`config.mk`:
```
export PLATFORM = ihp-sg13g2
export DESIGN_NAME = tap_stream_loader_flat
export DESIGN_NICKNAME = d
export VERILOG_FILES = /design/src/rtl/tap_pkg.sv /design/src/rtl/tap_stream_loader_if.sv /design/src/rtl/tap_ram_writer.sv /design/src/rtl/tap_stream_loader.sv /design/src/flat_wrapper.sv
export SDC_FILE = /design/constraint.sdc
export NUM_CORES = 1
export LEC_CHECK = 0
export ABC_AREA = 1
export BUFFER_PORTS_ARGS = -buffer_cell sg13g2_buf_4
export CELL_PAD_IN_SITES_DETAIL_PLACEMENT = 0
export CELL_PAD_IN_SITES_GLOBAL_PLACEMENT = 1
export CORE_MARGIN = 20
export CORE_UTILIZATION = 45
export DETAILED_ROUTE_END_ITERATION = 10
export PLACE_DENSITY = 0.82
export SLEW_MARGIN = 40
export SYNTH_ARGS = -nofsm -noshare
export SYNTH_HDL_FRONTEND = slang
export SYNTH_SLANG_ARGS = --single-unit
```
`constraint.sdc`:
```
create_clock -name clk_sys -period 3.8 [get_ports clk_sys]
set_clock_uncertainty 0.15 [all_clocks]
set_input_delay 0.38 -clock clk_sys [delete_from_list [all_inputs] [get_ports clk_sys]]
set_output_delay 0.38 -clock clk_sys [all_outputs]
set_load 0.1 [all_outputs]
```
`src/rtl/tap_pkg.sv`:
```
// Shared definitions for the TAP stream loader.
//   state_t       parser state encoding
//   SYNC_BYTE     lead-in byte repeated before each block
//   BLOCK_MARK    byte that ends the lead-in and starts a header
//   HDR_*         byte positions inside the 9-byte block header
package tap_pkg;

    typedef enum logic [2:0] {
        ST_IDLE = 3'd0,
        ST_SYNC = 3'd1,
        ST_HDR  = 3'd2,
        ST_NAME = 3'd3,
        ST_DATA = 3'd4,
        ST_DONE = 3'd5,
        ST_ERR  = 3'd6
    } state_t;

    localparam logic [7:0] SYNC_BYTE  = 8'h16;
    localparam logic [7:0] BLOCK_MARK = 8'h24;

    localparam logic [3:0] HDR_PROG     = 4'd2;
    localparam logic [3:0] HDR_AUTORUN  = 4'd3;
    localparam logic [3:0] HDR_END_HI   = 4'd4;
    localparam logic [3:0] HDR_END_LO   = 4'd5;
    localparam logic [3:0] HDR_START_HI = 4'd6;
    localparam logic [3:0] HDR_START_LO = 4'd7;
    localparam logic [3:0] HDR_LAST     = 4'd8;

endpackage

```
`src/rtl/tap_stream_loader_if.sv`:
```
// Stream and RAM bus of the TAP loader.
//   ioctl_download/wr/addr/data : HPS byte stream into the loader
//   ioctl_wait                  : back-pressure from the loader
//   ram_addr/dout/wr            : RAM write request from the loader
//   ram_ack                     : RAM write acknowledge
// master: host + RAM side; slave: the loader.
interface tap_stream_loader_if #(
    parameter int ADDR_W = 16
);
    logic              ioctl_download;
    logic              ioctl_wr;
    logic [24:0]       ioctl_addr;
    logic [7:0]        ioctl_data;
    logic              ioctl_wait;
    logic [ADDR_W-1:0] ram_addr;
    logic [7:0]        ram_dout;
    logic              ram_wr;
    logic              ram_ack;

    modport master (
        output ioctl_download, ioctl_wr, ioctl_addr, ioctl_data, ram_ack,
        input  ioctl_wait, ram_addr, ram_dout, ram_wr
    );

    modport slave (
        input  ioctl_download, ioctl_wr, ioctl_addr, ioctl_data, ram_ack,
        output ioctl_wait, ram_addr, ram_dout, ram_wr
    );
endinterface

```
`src/rtl/tap_ram_writer.sv`:
```
// Single-outstanding RAM write handshake.
//   clk, rst          : clock, async active-high reset
//   req/req_addr/data : one-cycle write request (only issued when !busy)
//   busy              : write outstanding
//   ram_addr/dout/wr  : held stable until ram_ack is sampled high
//   ram_ack           : acknowledge from RAM
module tap_ram_writer #(
    parameter int ADDR_W = 16
) (
    input  logic              clk,
    input  logic              rst,
    input  logic              req,
    input  logic [ADDR_W-1:0] req_addr,
    input  logic [7:0]        req_data,
    output logic              busy,
    output logic [ADDR_W-1:0] ram_addr,
    output logic [7:0]        ram_dout,
    output logic              ram_wr,
    input  logic              ram_ack
);

    always_ff @(posedge clk or posedge rst) begin
        if (rst) begin
            ram_wr   <= 1'b0;
            ram_addr <= '0;
            ram_dout <= '0;
        end else if (ram_wr) begin
            if (ram_ack)
                ram_wr <= 1'b0;
        end else if (req) begin
            ram_wr   <= 1'b1;
            ram_addr <= req_addr;
            ram_dout <= req_data;
        end
    end

    assign busy = ram_wr;

endmodule

```
`src/rtl/tap_stream_loader.sv`:
```
// TAP tape-image loader: parses lead-in, header, name and data of each
// block from the HPS byte stream and writes name/data bytes to RAM.
//   clk_sys, reset          : clock, async active-high reset
//   bus (slave)             : byte stream in, RAM write handshake out
//   cpu_reset, cpu_enabled  : CPU hold/enable around a download
//   prog_type, autorun      : flags from the last header
//   done, error             : download outcome
//   start_addr, end_addr    : addresses from the last header
//   block_cnt               : completed blocks
module tap_stream_loader
    import tap_pkg::*;
#(
    parameter int          ADDR_W      = 16,
    parameter int          MIN_SYNC    = 3,
    parameter int          MAX_NAME    = 15,
    parameter logic [15:0] STATUS_BASE = 16'hBB80,
    parameter int          RELEASE_CYC = 16
) (
    input  logic              clk_sys,
    input  logic              reset,
    tap_stream_loader_if.slave bus,
    output logic              cpu_reset,
    output logic              cpu_enabled,
    output logic              prog_type,
    output logic              autorun,
    output logic              done,
    output logic              error,
    output logic [ADDR_W-1:0] start_addr,
    output logic [ADDR_W-1:0] end_addr,
    output logic [7:0]        block_cnt
);

    localparam logic [7:0]  MIN_SYNC_C = 8'(MIN_SYNC);
    localparam logic [7:0]  MAX_NAME_C = 8'(MAX_NAME);
    localparam logic [15:0] REL_LOAD   = 16'(RELEASE_CYC - 1);

    state_t      state;
    logic        dl_q;
    logic        restart_pend;
    logic        en_q;
    logic        rel_active;
    logic [15:0] rel_cnt;
    logic [7:0]  sync_cnt;
    logic [3:0]  hdr_idx;
    logic [7:0]  name_idx;
    logic [15:0] start_q;
    logic [15:0] end_q;
    logic [15:0] cur_addr;

    logic        busy;
    logic        rise;
    logic        fall;
    logic        do_restart;
    logic        accept;
    logic        wr_req;
    logic [15:0] wr_addr;
    logic [7:0]  byte_in;
    logic        unused_addr;

    assign byte_in     = bus.ioctl_data;
    assign unused_addr = ^bus.ioctl_addr;

    assign rise = bus.ioctl_download & ~dl_q;
    assign fall = ~bus.ioctl_download & dl_q;

    // A rising edge seen while a write is outstanding is remembered and
    // acted upon once the write completes.
    assign do_restart = (rise | restart_pend) & ~busy;

    // No byte is taken on the restart cycle or while a restart is pending.
    assign accept = bus.ioctl_download & bus.ioctl_wr & ~busy & ~rise & ~restart_pend;

    always_comb begin
        wr_req  = 1'b0;
        wr_addr = '0;
        if (accept) begin
            case (state)
                ST_NAME: begin
                    if (byte_in != 8'h00 && name_idx < MAX_NAME_C) begin
                        wr_req  = 1'b1;
                        wr_addr = STATUS_BASE + {8'h00, name_idx};
                    end
                end
                ST_DATA: begin
                    wr_req  = 1'b1;
                    wr_addr = cur_addr;
                end
                default: ;
            endcase
        end
    end

    tap_ram_writer #(
        .ADDR_W(ADDR_W)
    ) u_writer (
        .clk      (clk_sys),
        .rst      (reset),
        .req      (wr_req),
        .req_addr (ADDR_W'(wr_addr)),
        .req_data (byte_in),
        .busy     (busy),
        .ram_addr (bus.ram_addr),
        .ram_dout (bus.ram_dout),
        .ram_wr   (bus.ram_wr),
        .ram_ack  (bus.ram_ack)
    );

    assign bus.ioctl_wait = busy;
    assign cpu_enabled    = ~bus.ioctl_download | en_q;
    assign start_addr     = ADDR_W'(start_q);
    assign end_addr       = ADDR_W'(end_q);

    always_ff @(posedge clk_sys or posedge reset) begin
        if (reset) begin
            state        <= ST_IDLE;
            dl_q         <= 1'b0;
            restart_pend <= 1'b0;
            en_q         <= 1'b1;
            rel_active   <= 1'b0;
            rel_cnt      <= '0;
            cpu_reset    <= 1'b0;
            prog_type    <= 1'b0;
            autorun      <= 1'b0;
            done         <= 1'b0;
            error        <= 1'b0;
            sync_cnt     <= '0;
            hdr_idx      <= '0;
            name_idx     <= '0;
            start_q      <= '0;
            end_q        <= '0;
            cur_addr     <= '0;
            block_cnt    <= '0;
        end else begin
            dl_q <= bus.ioctl_download;

            if (rise && busy)
                restart_pend <= 1'b1;

            if (rel_active) begin
                if (rel_cnt == '0) begin
                    cpu_reset  <= 1'b0;
                    rel_active <= 1'b0;
                end else begin
                    rel_cnt <= rel_cnt - 16'd1;
                end
            end

            if (do_restart) begin
                restart_pend <= 1'b0;
                state        <= ST_SYNC;
                sync_cnt     <= '0;
                block_cnt    <= '0;
                done         <= 1'b0;
                error        <= 1'b0;
                cpu_reset    <= 1'b1;
                en_q         <= 1'b0;
                rel_active   <= 1'b0;
            end else if (fall) begin
                en_q       <= 1'b1;
                rel_active <= 1'b1;
                rel_cnt    <= REL_LOAD;
                if (state == ST_SYNC && block_cnt != 8'd0) begin
                    state <= ST_DONE;
                    done  <= 1'b1;
                end else begin
                    state <= ST_ERR;
                    error <= 1'b1;
                end
            end else if (accept) begin
                case (state)
                    ST_SYNC: begin
                        if (byte_in == SYNC_BYTE) begin
                            if (sync_cnt != 8'hFF)
                                sync_cnt <= sync_cnt + 8'd1;
                        end else if (byte_in == BLOCK_MARK && sync_cnt >= MIN_SYNC_C) begin
                            state    <= ST_HDR;
                            hdr_idx  <= '0;
                            sync_cnt <= '0;
                        end else begin
                            sync_cnt <= '0;
                        end
                    end
                    ST_HDR: begin
                        case (hdr_idx)
                            HDR_PROG:     prog_type      <= (byte_in == 8'h80);
                            HDR_AUTORUN:  autorun        <= (byte_in != 8'h00);
                            HDR_END_HI:   end_q[15:8]    <= byte_in;
                            HDR_END_LO:   end_q[7:0]     <= byte_in;
                            HDR_START_HI: start_q[15:8]  <= byte_in;
                            HDR_START_LO: start_q[7:0]   <= byte_in;
                            default: ;
                        endcase
                        if (hdr_idx == HDR_LAST) begin
                            if (end_q < start_q) begin
                                state <= ST_ERR;
                                error <= 1'b1;
                            end else begin
                                state    <= ST_NAME;
                                name_idx <= '0;
                                cur_addr <= start_q;
                            end
                        end else begin
                            hdr_idx <= hdr_idx + 4'd1;
                        end
                    end
                    ST_NAME: begin
                        if (byte_in == 8'h00)
                            state <= ST_DATA;
                        else if (name_idx != 8'hFF)
                            name_idx <= name_idx + 8'd1;
                    end
                    ST_DATA: begin
                        // Compare before incrementing so end=$FFFF never wraps.
                        if (cur_addr == end_q) begin
                            block_cnt <= block_cnt + 8'd1;
                            state     <= ST_SYNC;
                            sync_cnt  <= '0;
                        end else begin
                            cur_addr <= cur_addr + 16'd1;
                        end
                    end
                    default: ;
                endcase
            end
        end
    end

endmodule
```
`src/flat_wrapper.sv`:
```
// flat-port wrapper written by rule: the top's interface ports become plain ports
module tap_stream_loader_flat import tap_pkg::*;
#(
    parameter int          ADDR_W      = 16,
    parameter int          MIN_SYNC    = 3,
    parameter int          MAX_NAME    = 15,
    parameter logic [15:0] STATUS_BASE = 16'hBB80,
    parameter int          RELEASE_CYC = 16
)
  (clk_sys, reset, cpu_reset, cpu_enabled, prog_type, autorun, done, error, start_addr, end_addr, block_cnt, bus_ioctl_download, bus_ioctl_wr, bus_ioctl_addr, bus_ioctl_data, bus_ram_ack, bus_ioctl_wait, bus_ram_addr, bus_ram_dout, bus_ram_wr);
  tap_stream_loader_if #(.ADDR_W(ADDR_W)) bus_i ();
  input  logic clk_sys;
  input  logic reset;
  output logic cpu_reset;
  output logic cpu_enabled;
  output logic prog_type;
  output logic autorun;
  output logic done;
  output logic error;
  output logic [ADDR_W-1:0] start_addr;
  output logic [ADDR_W-1:0] end_addr;
  output logic [7:0] block_cnt;
  input wire logic [$bits(bus_i.ioctl_download)-1:0] bus_ioctl_download;
  input wire logic [$bits(bus_i.ioctl_wr)-1:0] bus_ioctl_wr;
  input wire logic [$bits(bus_i.ioctl_addr)-1:0] bus_ioctl_addr;
  input wire logic [$bits(bus_i.ioctl_data)-1:0] bus_ioctl_data;
  input wire logic [$bits(bus_i.ram_ack)-1:0] bus_ram_ack;
  output wire logic [$bits(bus_i.ioctl_wait)-1:0] bus_ioctl_wait;
  output wire logic [$bits(bus_i.ram_addr)-1:0] bus_ram_addr;
  output wire logic [$bits(bus_i.ram_dout)-1:0] bus_ram_dout;
  output wire logic [$bits(bus_i.ram_wr)-1:0] bus_ram_wr;
  assign bus_i.ioctl_download = bus_ioctl_download;
  assign bus_i.ioctl_wr = bus_ioctl_wr;
  assign bus_i.ioctl_addr = bus_ioctl_addr;
  assign bus_i.ioctl_data = bus_ioctl_data;
  assign bus_i.ram_ack = bus_ram_ack;
  assign bus_ioctl_wait = bus_i.ioctl_wait;
  assign bus_ram_addr = bus_i.ram_addr;
  assign bus_ram_dout = bus_i.ram_dout;
  assign bus_ram_wr = bus_i.ram_wr;
  tap_stream_loader #(.ADDR_W(ADDR_W), .MIN_SYNC(MIN_SYNC), .MAX_NAME(MAX_NAME), .STATUS_BASE(STATUS_BASE), .RELEASE_CYC(RELEASE_CYC)) u_core (.clk_sys(clk_sys), .reset(reset), .bus(bus_i), .cpu_reset(cpu_reset), .cpu_enabled(cpu_enabled), .prog_type(prog_type), .autorun(autorun), .done(done), .error(error), .start_addr(start_addr), .end_addr(end_addr), .block_cnt(block_cnt));
endmodule
```
**Yosys cells after proc, flatten, opt, wreduce, memory -nomap -nowiden**

Cells that the tools add are included.

- $lt $le $gt $ge: 3
- Reduce and logical (&&, ||, !) cells: 41
- $add $sub $neg: 7
- Bitwise gates (word level): 16
- Multiplexer cells: 70
- Equal/unequal tests: 34

Operators with widths:

| cell | number |
|---|---|
| $mux 16 | 9 |
| $mux 8 | 15 |
| $pmux 16 s2 | 2 |
| $reduce_and 5->1 | 8 |
| $pmux 8 s2 | 2 |
| $mux 3 | 9 |
| $mux 1 | 26 |
| $add 8x1->8 const B | 3 |
| $reduce_bool 2->1 | 11 |
| $reduce_and 7->1 | 3 |
| $add 16x1->16 const B | 1 |
| $add 16x8->16 const A | 1 |
| $eq 16x16->1 | 1 |
| $eq 4x3->1 const B | 4 |
| $logic_not 16->1 | 1 |
| $lt 16x16->1 | 1 |
| $ne 8x8->1 const B | 2 |
| $reduce_bool 8->1 | 2 |
| $sub 16x1->16 const B | 1 |
| $reduce_bool 3->1 | 5 |
| $ne 2x2->1 const B | 7 |
| $mux 4 | 3 |
| $ne 4x1->1 const B | 3 |
| $pmux 3 s4 | 1 |
| 28 further kinds | 50 |

- Output and inout bits: 72
- Flip-flop bits (word level): 129
- Word-level logic and storage cells: 194

**Logic depth before layout (Yosys ltp)**

Gate-level depths: netlist of run 1.

- Depth in word-level cells: 8
- Gate-level depth with buffers: 19

**Cells and area by module**

A second synthesis of run 1 with hierarchy kept.

- Cells, all modules: 876
- Area total of the unflattened synthesis: 12,790.9 sq um

Modules (own cells, without submodules):

| module | seq. area each (sq um) | cells each | area each (sq um) | times used |
|---|---|---|---|---|
| tap_stream_loader | 5,094.8 | 767 | 10,713.4 | 1 |
| tap_ram_writer | 1,224.7 | 109 | 2,077.5 | 1 |

**Worst setup path before layout of run 1**

No wires, ideal clock.

- Kind: register to register
- Start: register u_core.start_q[3], in the netlist u_core.start_addr[3]
- End: register u_core.cur_addr[0]
- Cell stages (with the launch flop): 20
- Data arrival time: 1.575 ns
- Period minus slack after synthesis: 1.854 ns
- Setup slack: 1.946 ns
- Cells stage by stage: dfrbpq_1 inv_1 nor2_1 nor2_1 nor2_1 nand2_1 nand2_1 nand2_1 nand2_1 nand2_1 nand2_1 nand2_1 nand2_1 nand2_1 nand2_1 nand2_1 nand2_1 buf_1 nand2_1 o21ai_1

- Cells in the longest elaborated chain, start to end: 3

Ends and longest elaborated chain:

| item | line | text |
|---|---|---|
| start, declared | tap_stream_loader.sv:46 | `logic [15:0] start_q;` |
| start signal, assigned | tap_stream_loader.sv:190 | `HDR_START_LO: start_q[7:0] <= byte_in;` |
| $lt 16x16->1 | tap_stream_loader.sv:194 | `if (end_q < start_q) begin` |
| $ne 2x2->1 (no source line) | n/a |  |
| $reduce_and 7->1 (no source line) | n/a |  |
| end signal, assigned | tap_stream_loader.sv:200 | `cur_addr <= start_q;` |
| end signal, assigned | tap_stream_loader.sv:219 | `cur_addr <= cur_addr + 16'd1;` |
| end, declared | tap_stream_loader.sv:48 | `logic [15:0] cur_addr;` |

No other way between the ends.
A chain may end at the register's enable or synchronous reset.

**Worst setup path in the final report of run 1**

- Start: input port bus_ioctl_download
- End: register u_core.cur_addr[6]

- Cells in the longest elaborated chain, start to end: 5
- Elaborated cells on any way between the ends: 13
- Classes of those cells: bitwise: 12; reduce/logical: 1

Ends and longest elaborated chain:

| item | line | text |
|---|---|---|
| start, declared | flat_wrapper.sv:23 | `input wire logic [$bits(bus_i.ioctl_download)-1:0] bus_ioctl_download;` |
| $and 1x1->1, on equally long branches | tap_stream_loader.sv:71, tap_stream_loader.sv:63 |  |
| $and 1x1->1 (tied with other cells) | tap_stream_loader.sv:71 | `assign accept = bus.ioctl_download & bus.ioctl_wr & ~busy & ~rise & ~restart_pend;` |
| $and 1x1->1, on equally long branches | tap_stream_loader.sv:71, tap_stream_loader.sv:68 |  |
| $and 1x1->1 or $not 1->1 (tied branches) | n/a |  |
| $reduce_and 7->1 (no source line) * | n/a |  |

Every way passes the cells marked *; elsewhere a longest branch is shown, timed or not.

==> impl_metrics.tcl, run 1 <==
set metrics [dict create \
    yosysUniqueCellTypes 28 \
    grt_pass1_wl_um 40300 \
    synth_area_leader_cell "dfrbpq_1" \
    fin_setup_tns_ps 0 \
    setup_viol 0 \
    grt_pass1_vias 6008 \
    critPathCaptureType "register" \
    core_mm2 0.0260 \
    synthDominantCellAreaShare_pct 52.0 \
    violations "fanout limit" \
    hold_ws_ps 74.9 \
    clk_pin_slew_worst_paths_ps 20 \
    io_pins 110 \
    fin_ws_ps 1540 \
    timing.rr.start "u_core.start_addr[3]" \
    die_area_mm2 0.0417 \
    place_area_mm2 0.0135 \
    globalplace.congestion 0.506 \
    rsz0062_at_grt "no" \
    antenna_left 0 \
    synth_comb_area_leader "simple AND/OR/NAND/NOR gates" \
    antenna_found_initial 0 \
    stdcell_area_mm2 0.0150 \
    nWellTaps 0 \
    worst-path-max-fanout 8 \
    outcome "finished with violations" \
    wl_per_cell_um 25.9 \
    synth.avg_cell_area_um2 14.5 \
    maxCapViolations 0 \
    worstSetupPathType "in -> reg" \
    ys_seq_area_share_pct 52.0 \
    clock.fmax_ghz 0.443 \
    final_common_cell "nand2_1" \
    clock_path_buffers 3 \
    cts_resized 0 \
    finalHoldViolCount 0 \
    drc 0 \
    crit_arrival_ps 2340 \
    grt_max_degree 17 \
    yosysWarningCount 1 \
    synth_area_mm2 0.0121 \
    synth_mux_area_share_pct 0 \
    fp.dieW_um 204 \
    die_h_um 204 \
    final_cell_mix "nand2_1, dfrbpq_1, inv_1, o21ai_1, buf_4" \
    clk_latency_ps 370 \
    synth_nets 874 \
    powerDensity_mw_per_mm2 383 \
    crit_path_start_kind "input pin" \
    htree_levels 5 \
    drive_gt1_share_pct 14.7 \
    tritoncts "done" \
    grtUsageTotal_pct 8.39 \
    final_core_util_pct 57.8 \
    dr.first_iter.drc_count 258 \
    synth_compound_area_share_pct 13.6 \
    tightestPinTransition_ps 394 \
    post-route-period-util_pct 59.4 \
    num_antenna_cells 0 \
    grt_overflow 0 \
    ctsHoldBuffers 1 \
    synthSimpleGateAreaFrac_pct 23.8 \
    post-dp-hpwl_um 19500 \
    root_buffer "buf_8" \
    period_needed_ps 2260 \
    start_util_pct 46.8 \
    maxSlewViolCount 0 \
    area_delta_synth_final_pct 23.6 \
    portBuffers 84 \
    synth_xor_area_share_pct 3.11 \
    drt_pass1_iterations 4 \
    synthTopCellsByArea "dfrbpq_1, nand2_1, o21ai_1" \
    relSlewSlack_pct 84.3 \
    place_ws_ps 1560 \
    startpoint "bus_ioctl_download" \
    numCtsBuffers 49 \
    post-cts-setup-buffers 0 \
    hp-class "in -> reg" \
    routed_wirelength_um 25700 \
    drv_fanout 1 \
    syn_inst 836 \
    fillers 1408 \
    peakVddDrop_mv 8.78 \
    fin_nets 1032 \
    vias_per_cell 5.94 \
    vias 5896 \
    cts_sinks 129 \
    cp.required_ps 3890 \
    synth-seq-cells 129 \
    power_leakage_nw 787 \
    rows 42 \
    hold_start "bus_ioctl_data[7]" \
]
==> routing by layer <==
metal | routed length [µm] | track usage (%)
Metal2 | 13900 | 20.4
Metal3 | 11600 | 13.8
Metal4 | 278 | 0
Metal5 | 0 | 0
==> registers in the layout, indices dropped and copies added, names as in the netlist <==
signal and flops:
u_core.autorun 1, u_core.block_cnt 8, u_core.cpu_reset 1, u_core.cur_addr 16, u_core.dl_q 1, u_core.done 1
u_core.en_q 1, u_core.end_addr 16, u_core.error 1, u_core.hdr_idx 4, u_core.name_idx 8, u_core.prog_type 1
u_core.rel_active 1, u_core.rel_cnt 16, u_core.restart_pend 1, u_core.start_addr 16, u_core.state 3, u_core.sync_cnt 8
u_core.u_writer.busy 1, u_core.u_writer.ram_addr 16, u_core.u_writer.ram_dout 8
==> critical path: stages <==
cell and delay (ps):
dlygate4sd3_1 360, buf_4 110, nand3_1 70, inv_1 130, nand2_1 260, nor2_1 130
nor2b_1 120, nand2_1 180, buf_1 170, buf_1 150, buf_1 160, o21ai_1 110
==> per-stage QoR <==
step           total power [mW]  instances
6_report                   5.75        993
3_5_place_dp               4.01        941
4_1_cts                    5.77        992
3_3_place_gp               3.99        941
5_1_grt                    5.98        993
2_1_floorplan              3.56        836
==> cell type report <==
cell class | count | area, µm² | area share (%)
Clock buffer | 49 | 1500 | 10.0
Clock inverter | 1 | 5.44 | 0.0362
Inverter | 122 | 664 | 4.42
Multi-Input combinational cell | 558 | 4920 | 32.8
Sequential cell | 129 | 6320 | 42.1
Timing Repair Buffer | 134 | 1600 | 10.7
==> worst paths after layout <==
check | end | slack [ps] | cells after the start
setup / recovery | u_core.cur_addr[6] | 1540 | 12
hold / removal | u_core.prog_type | 70 | 3
max in group asynchronous | u_core.end_addr[2] | 2320 | 6
setup reg to reg | u_core.cur_addr[6] | 1610 | 21
hold reg to reg | u_core.u_writer.ram_addr[14] | 140 | 2
min in group asynchronous | u_core.block_cnt[1] | 220 | 2
==> power by group <==
group          internal (mW)  total, mW  switching [mW]
logic                  0.449       1.58            1.13
registers               2.24       2.41           0.171
clock network           1.25       1.76           0.512
==> cells in the mapped netlist (all sizes together) <==
cell type,number
or2,1
and2,5
nand4,11
nand3b,2
inv,122
nand2b,12
xnor2,20
nor2b,6
a22oi,22
o21ai,95
xor2,6
a21o,4
buf,27
nor4,8
and3,3
nand3,39
nor2,75
a21oi,55
nor3,27
dfrbpq,129
nand2,167
==> kinds of logic after synthesis <==
family                    count (synthesis)
AOI/OAI and AO/OA                       176
xor gates and xnor gates                 26
buffers and inverters                   149
and+or+nand+nor                         356
DFF                                     129
(Power assumes the default switching activity.)
==> run 2: changes to the inputs <==
Settings changed: ABC_AREA 1 to 0, CORE_UTILIZATION 45 to 46, PLACE_DENSITY 0.82 to 0.81.
Clock period 3.8 ns to 2.1 ns, I/O delays scaled along.
==> impl_metrics.tcl, run 2 <==
set metrics [dict create \
    peakVddDrop_mv 11.6 \
    synthTopCellsByArea "dfrbpq_1, o21ai_1, mux2_1" \
    cts_resized 0 \
    finalHoldViolCount 0 \
    tightestPinTransition_ps 347 \
    fin_setup_tns_ps 0 \
    place_ws_ps 195 \
    grt_max_degree 17 \
    syn_inst 779 \
    fp.dieW_um 207 \
    cts_sinks 129 \
    multi_input_area_mm2 0.00557 \
    clock.fmax_ghz 0.512 \
    drc 0 \
    nWellTaps 0 \
    clk_latency_ps 370 \
    hold_ws_ps 30.6 \
    yosysWarningCount 1 \
    period_needed_ps 1950 \
    root_buffer "buf_8" \
    grt_pass1_wl_um 42600 \
    dr.first_iter.drc_count 279 \
    critPathCaptureType "register" \
    grt_overflow 0 \
    drt-metal2-wl_um 14300 \
    wl_per_cell_um 28.9 \
    synth_area_mm2 0.0129 \
    synth_nets 817 \
    fin_ws_ps 146 \
    wl_metal3_um 12100 \
    seqCellArea_mm2 0.00632 \
    outcome "finished with violations" \
    grtUsageTotal_pct 8.65 \
    maxSlewViolCount 0 \
    rsz0062_at_grt "no" \
    drv_fanout 1 \
    antenna_left 0 \
    post-dp-hpwl_um 20600 \
    area_delta_synth_final_pct 21.7 \
    worst-path-max-fanout 8 \
    crit_arrival_ps 2040 \
    num_antenna_cells 0 \
    final_cell_mix "dfrbpq_1, o21ai_1, buf_4, buf_1, inv_1" \
    numCtsBuffers 49 \
    synth.avg_cell_area_um2 16.5 \
    vias 6078 \
    final_common_cell "dfrbpq_1" \
    post-cts-setup-buffers 0 \
    fillers 1416 \
    rows 43 \
    power_leakage_nw 831 \
    drt_pass1_iterations 4 \
    htree_levels 5 \
    start_util_pct 47.5 \
    core_mm2 0.0271 \
    synthDominantCellAreaShare_pct 49.2 \
    relSlewSlack_pct 86.1 \
    wl_metal4_um 707 \
    clk_pin_slew_worst_paths_ps 30 \
    synth_flop_cell "dfrbpq_1" \
    io_pins 110 \
    antenna_found_initial 0 \
    synth_area_leader_cell "dfrbpq_1" \
    clock_path_buffers 3 \
    powerDensity_mw_per_mm2 575 \
    hp-class "in -> reg" \
    setup_viol 0 \
    routed_wirelength_um 27100 \
    post-route-period-util_pct 93.0 \
    ys_top_cells_by_count "dfrbpq_1, o21ai_1, inv_1, nor2_1, nand2_1" \
    ys_seq_area_share_pct 49.2 \
    total_power_mw 8.99 \
    yosysUniqueCellTypes 35 \
    die_area_mm2 0.0429 \
    synth_most_common_cell "dfrbpq_1" \
    worstSetupPathType "reg -> reg" \
    place_area_mm2 0.0140 \
    portBuffers 84 \
    violations "fanout limit" \
    drive_gt1_share_pct 16.8 \
    maxCapViolations 0 \
    top_layer "Metal5" \
    ctsHoldBuffers 10 \
    vias_per_cell 6.47 \
    fin_nets 978 \
    cp.required_ps 2190 \
    tritoncts "done" \
    grt_pass1_vias 6318 \
    die_h_um 207 \
    stdcell_area_mm2 0.0156 \
    synth-seq-cells 129 \
    globalplace.congestion 0.529 \
    crit_path_start_kind "register" \
]
-- run 2: changes by cell type after synthesis, sizes merged, moves of 12 or more --
cell / previous run / this run
xor2: 6 / 30
buf: 27 / 54
a21oi: 55 / 32
inv: 122 / 62
nand2b: 12 / 24
nand2: 167 / 52
nor2: 75 / 61
nand3: 39 / 22
or2: 1 / 17
mux2: 0 / 33
a22oi: 22 / 34
-- run 2: cell type report --
class | count | share of cell area (%)
sequential | 129 | 40.4
clock inverter | 1 | 0.0348
timing repair buffer | 164 | 12.2
clock buffer | 49 | 9.61
multi-input combinational | 534 | 35.6
inverter | 62 | 2.17
-- run 2: critical path, cell delays in order, from the launching register on --
cell	delay, ps
dfrbpq_1	260
xor2_1	110
nor4_1	240
nand4_1	300
o21ai_1	210
buf_1	190
buf_2	160
nor2_1	60
o21ai_1	50
a22oi_1	90
-- run 2: layer usage --
metal	vias up	GRT usage, %
Metal2	2848	21.6
Metal1	3101	-
Metal3	127	13.8
Metal5	-	0
Metal4	2	0.126
-- run 2: through the flow --
step                std cells  util (%)
global route              939      57.8
CTS                       939      57.8
floorplan                 779         -
finish                    939      57.8
global placement          879      51.6
detailed placement        879      51.6
-- run 2: report_power, final --
group	switching, mW	internal [mW]
combinational	1.14	0.524
sequential	0.280	3.87
clock	0.917	2.26
total	2.34	6.65
-- run 2: cell families (layout without fill, tap and decap cells) --
kind of cell              Yosys count  after routing  synth area share (%)
muxes                              33             33                  4.66
buffers and inverters             116            276                  7.52
DFF                               129            129                  49.2
and+or+nand+nor                   279            279                  20.0
xor gates and xnor gates           39             39                  4.40
AOI/OAI and AO/OA                 183            183                  14.2
-- run 2: final timing paths --
kind | startpoint | end | slack (ps) | depth (start not counted)
setup / recovery | u_core.end_addr[6] | u_core.cur_addr[7] | 150 | 9
hold / removal | bus_ioctl_wr | u_core.block_cnt[0] | 30 | 5
setup reg to reg | u_core.end_addr[6] | u_core.cur_addr[7] | 150 | 9
hold reg to reg | u_core.u_writer.ram_addr[0] | u_core.u_writer.ram_addr[0] | 140 | 2
max in group asynchronous | reset | u_core.u_writer.ram_addr[5] | 1160 | 5
min in group asynchronous | reset | u_core.block_cnt[0] | 50 | 3
==> run 3: changes to the inputs <==
Settings changed: BUFFER_PORTS_ARGS -buffer_cell sg13g2_buf_4 to -buffer_cell sg13g2_buf_2, CELL_PAD_IN_SITES_GLOBAL_PLACEMENT 1 to 2, CORE_UTILIZATION 46 to 38, PLACE_DENSITY 0.81 to 0.8.
==> impl_metrics.tcl, run 3 (synthesis results as in run 2) <==
set metrics [dict create \
    peakVddDrop_mv 23.3 \
    io_pins 110 \
    grt_overflow 0 \
    drv_fanout 1 \
    cp.required_ps 2200 \
    finalHoldViolCount 0 \
    antenna_left 0 \
    root_buffer "buf_8" \
    tightestPinTransition_ps 393 \
    rsz0062_at_grt "no" \
    drc 0 \
    fp.dieW_um 224 \
    worstSetupPathType "in -> reg" \
    post-route-period-util_pct 90.2 \
    routed_wirelength_um 28600 \
    drt_pass1_iterations 4 \
    worst-path-max-fanout 8 \
    powerDensity_mw_per_mm2 588 \
    start_util_pct 39.5 \
    crit_path_start_kind "input pin" \
    crit_arrival_ps 1990 \
    wl_metal3_um 13000 \
    area_delta_synth_final_pct 17.9 \
    post-cts-setup-buffers 0 \
    numCtsBuffers 49 \
    antenna_found_initial 0 \
    critPathCaptureType "register" \
    nWellTaps 0 \
    die_area_mm2 0.0501 \
    grt_use_metal3_pct 12.3 \
    drive_gt1_share_pct 16.8 \
    die_h_um 224 \
    cts_resized 0 \
    post-dp-hpwl_um 21900 \
    vias 6094 \
    htree_levels 5 \
    clock_path_buffers 3 \
    final_common_cell "dfrbpq_1" \
    use_metal2_pct 18.6 \
    violations "fanout limit" \
    clk_latency_ps 370 \
    fin_setup_tns_ps 0 \
    hold_ws_ps 22.5 \
    num_antenna_cells 0 \
    portBuffers 84 \
    outcome "finished with violations" \
    min_delay_path_depth 3 \
    maxSlewViolCount 0 \
    ctsHoldBuffers 6 \
    clock.fmax_ghz 0.528 \
    period_needed_ps 1890 \
    drt-metal2-wl_um 14900 \
    metal4_usage_pct 0.165 \
    fin_nets 977 \
    tritoncts "done" \
    power_leakage_nw 1190 \
    dr.first_iter.drc_count 257 \
    clk_pin_slew_worst_paths_ps 20 \
    dp.cells 882 \
    hp-class "in -> reg" \
    top_usage_layer "Metal2" \
    rows 47 \
    maxCapViolations 0 \
    globalplace.congestion 0.517 \
    wl_per_cell_um 30.4 \
    grt_max_degree 17 \
    vias_per_cell 6.50 \
    final_cell_mix "dfrbpq_1, o21ai_1, buf_2, buf_1, inv_1" \
    grtUsageTotal_pct 7.60 \
    grt_pass1_vias 6239 \
    fin_cells 938 \
    wl_metal4_um 641 \
    reg2regPathDepth 8 \
    cts_sinks 129 \
    setup_viol 0 \
    core_mm2 0.0326 \
    relSlewSlack_pct 84.3 \
    grt_pass1_wl_um 44300 \
]
==> run 3: cell count changes in the layout (fill, tap and decap cells not counted) <==
cell / previous run / this run
buf_2: 5 / 88
buf_4: 85 / 1
dlygate4sd3_1: 10 / 6
buf_8: 33 / 34
buf_1: 64 / 67
==> run 3: worst paths after layout <==
path | from | end | slack (ps)
min | bus_ioctl_data[5] | u_core.u_writer.ram_dout[5] | 20
max | bus_ioctl_data[1] | u_core.u_writer.ram_addr[10] | 210
min reg2reg | u_core.u_writer.ram_addr[1] | u_core.u_writer.ram_addr[1] | 130
max in group asynchronous | reset | u_core.end_addr[9] | 1170
min in group asynchronous | reset | u_core.end_addr[14] | 120
max reg2reg | u_core.end_addr[3] | u_core.block_cnt[3] | 240
==> run 3: layout make-up <==
type                            count  area, µm²
Clock buffer                       49       1500
Clock inverter                      1       5.44
Fill cell                        1897      17400
Inverter                           62        339
Multi-Input combinational cell    534       5570
Sequential cell                   129       6320
Timing Repair Buffer              163       1420
==> run 3: routing by layer <==
| metal | part of all wire, % | vias to the layer above |
|---|---|---|
| Metal4 | 2.2 | 6 |
| Metal5 | 0.11 | - |
| Metal2 | 52 | 2833 |
| Metal1 | - | 3103 |
| Metal3 | 46 | 152 |
==> run 3: worst max-delay path: stages <==
cell	delay [ps]
dlygate4sd3_1	360
buf_2	130
or3_1	190
or3_1	160
or2_1	130
and4_1	150
o21ai_1	130
buf_2	180
buf_1	180
a22oi_1	100
inv_1	50
==> run 3: metrics by stage <==
stage          area (µm²)  util (%)  setup WS, ps  total power [mW]
3_3_place_gp        13500      41.6           223              5.71
4_1_cts             15200      46.5           212              8.95
5_1_grt             15200      46.5          54.4              9.23
3_5_place_dp        13500      41.6           200              5.75
2_1_floorplan       12900         -           317              5.38
6_report            15200      46.5           206              8.91
==> run 3: power breakdown <==
group          switching (mW)  internal (mW)
Combinational            1.14          0.441
Clock                   0.926           2.26
Sequential              0.267           3.87
Total                    2.34           6.57
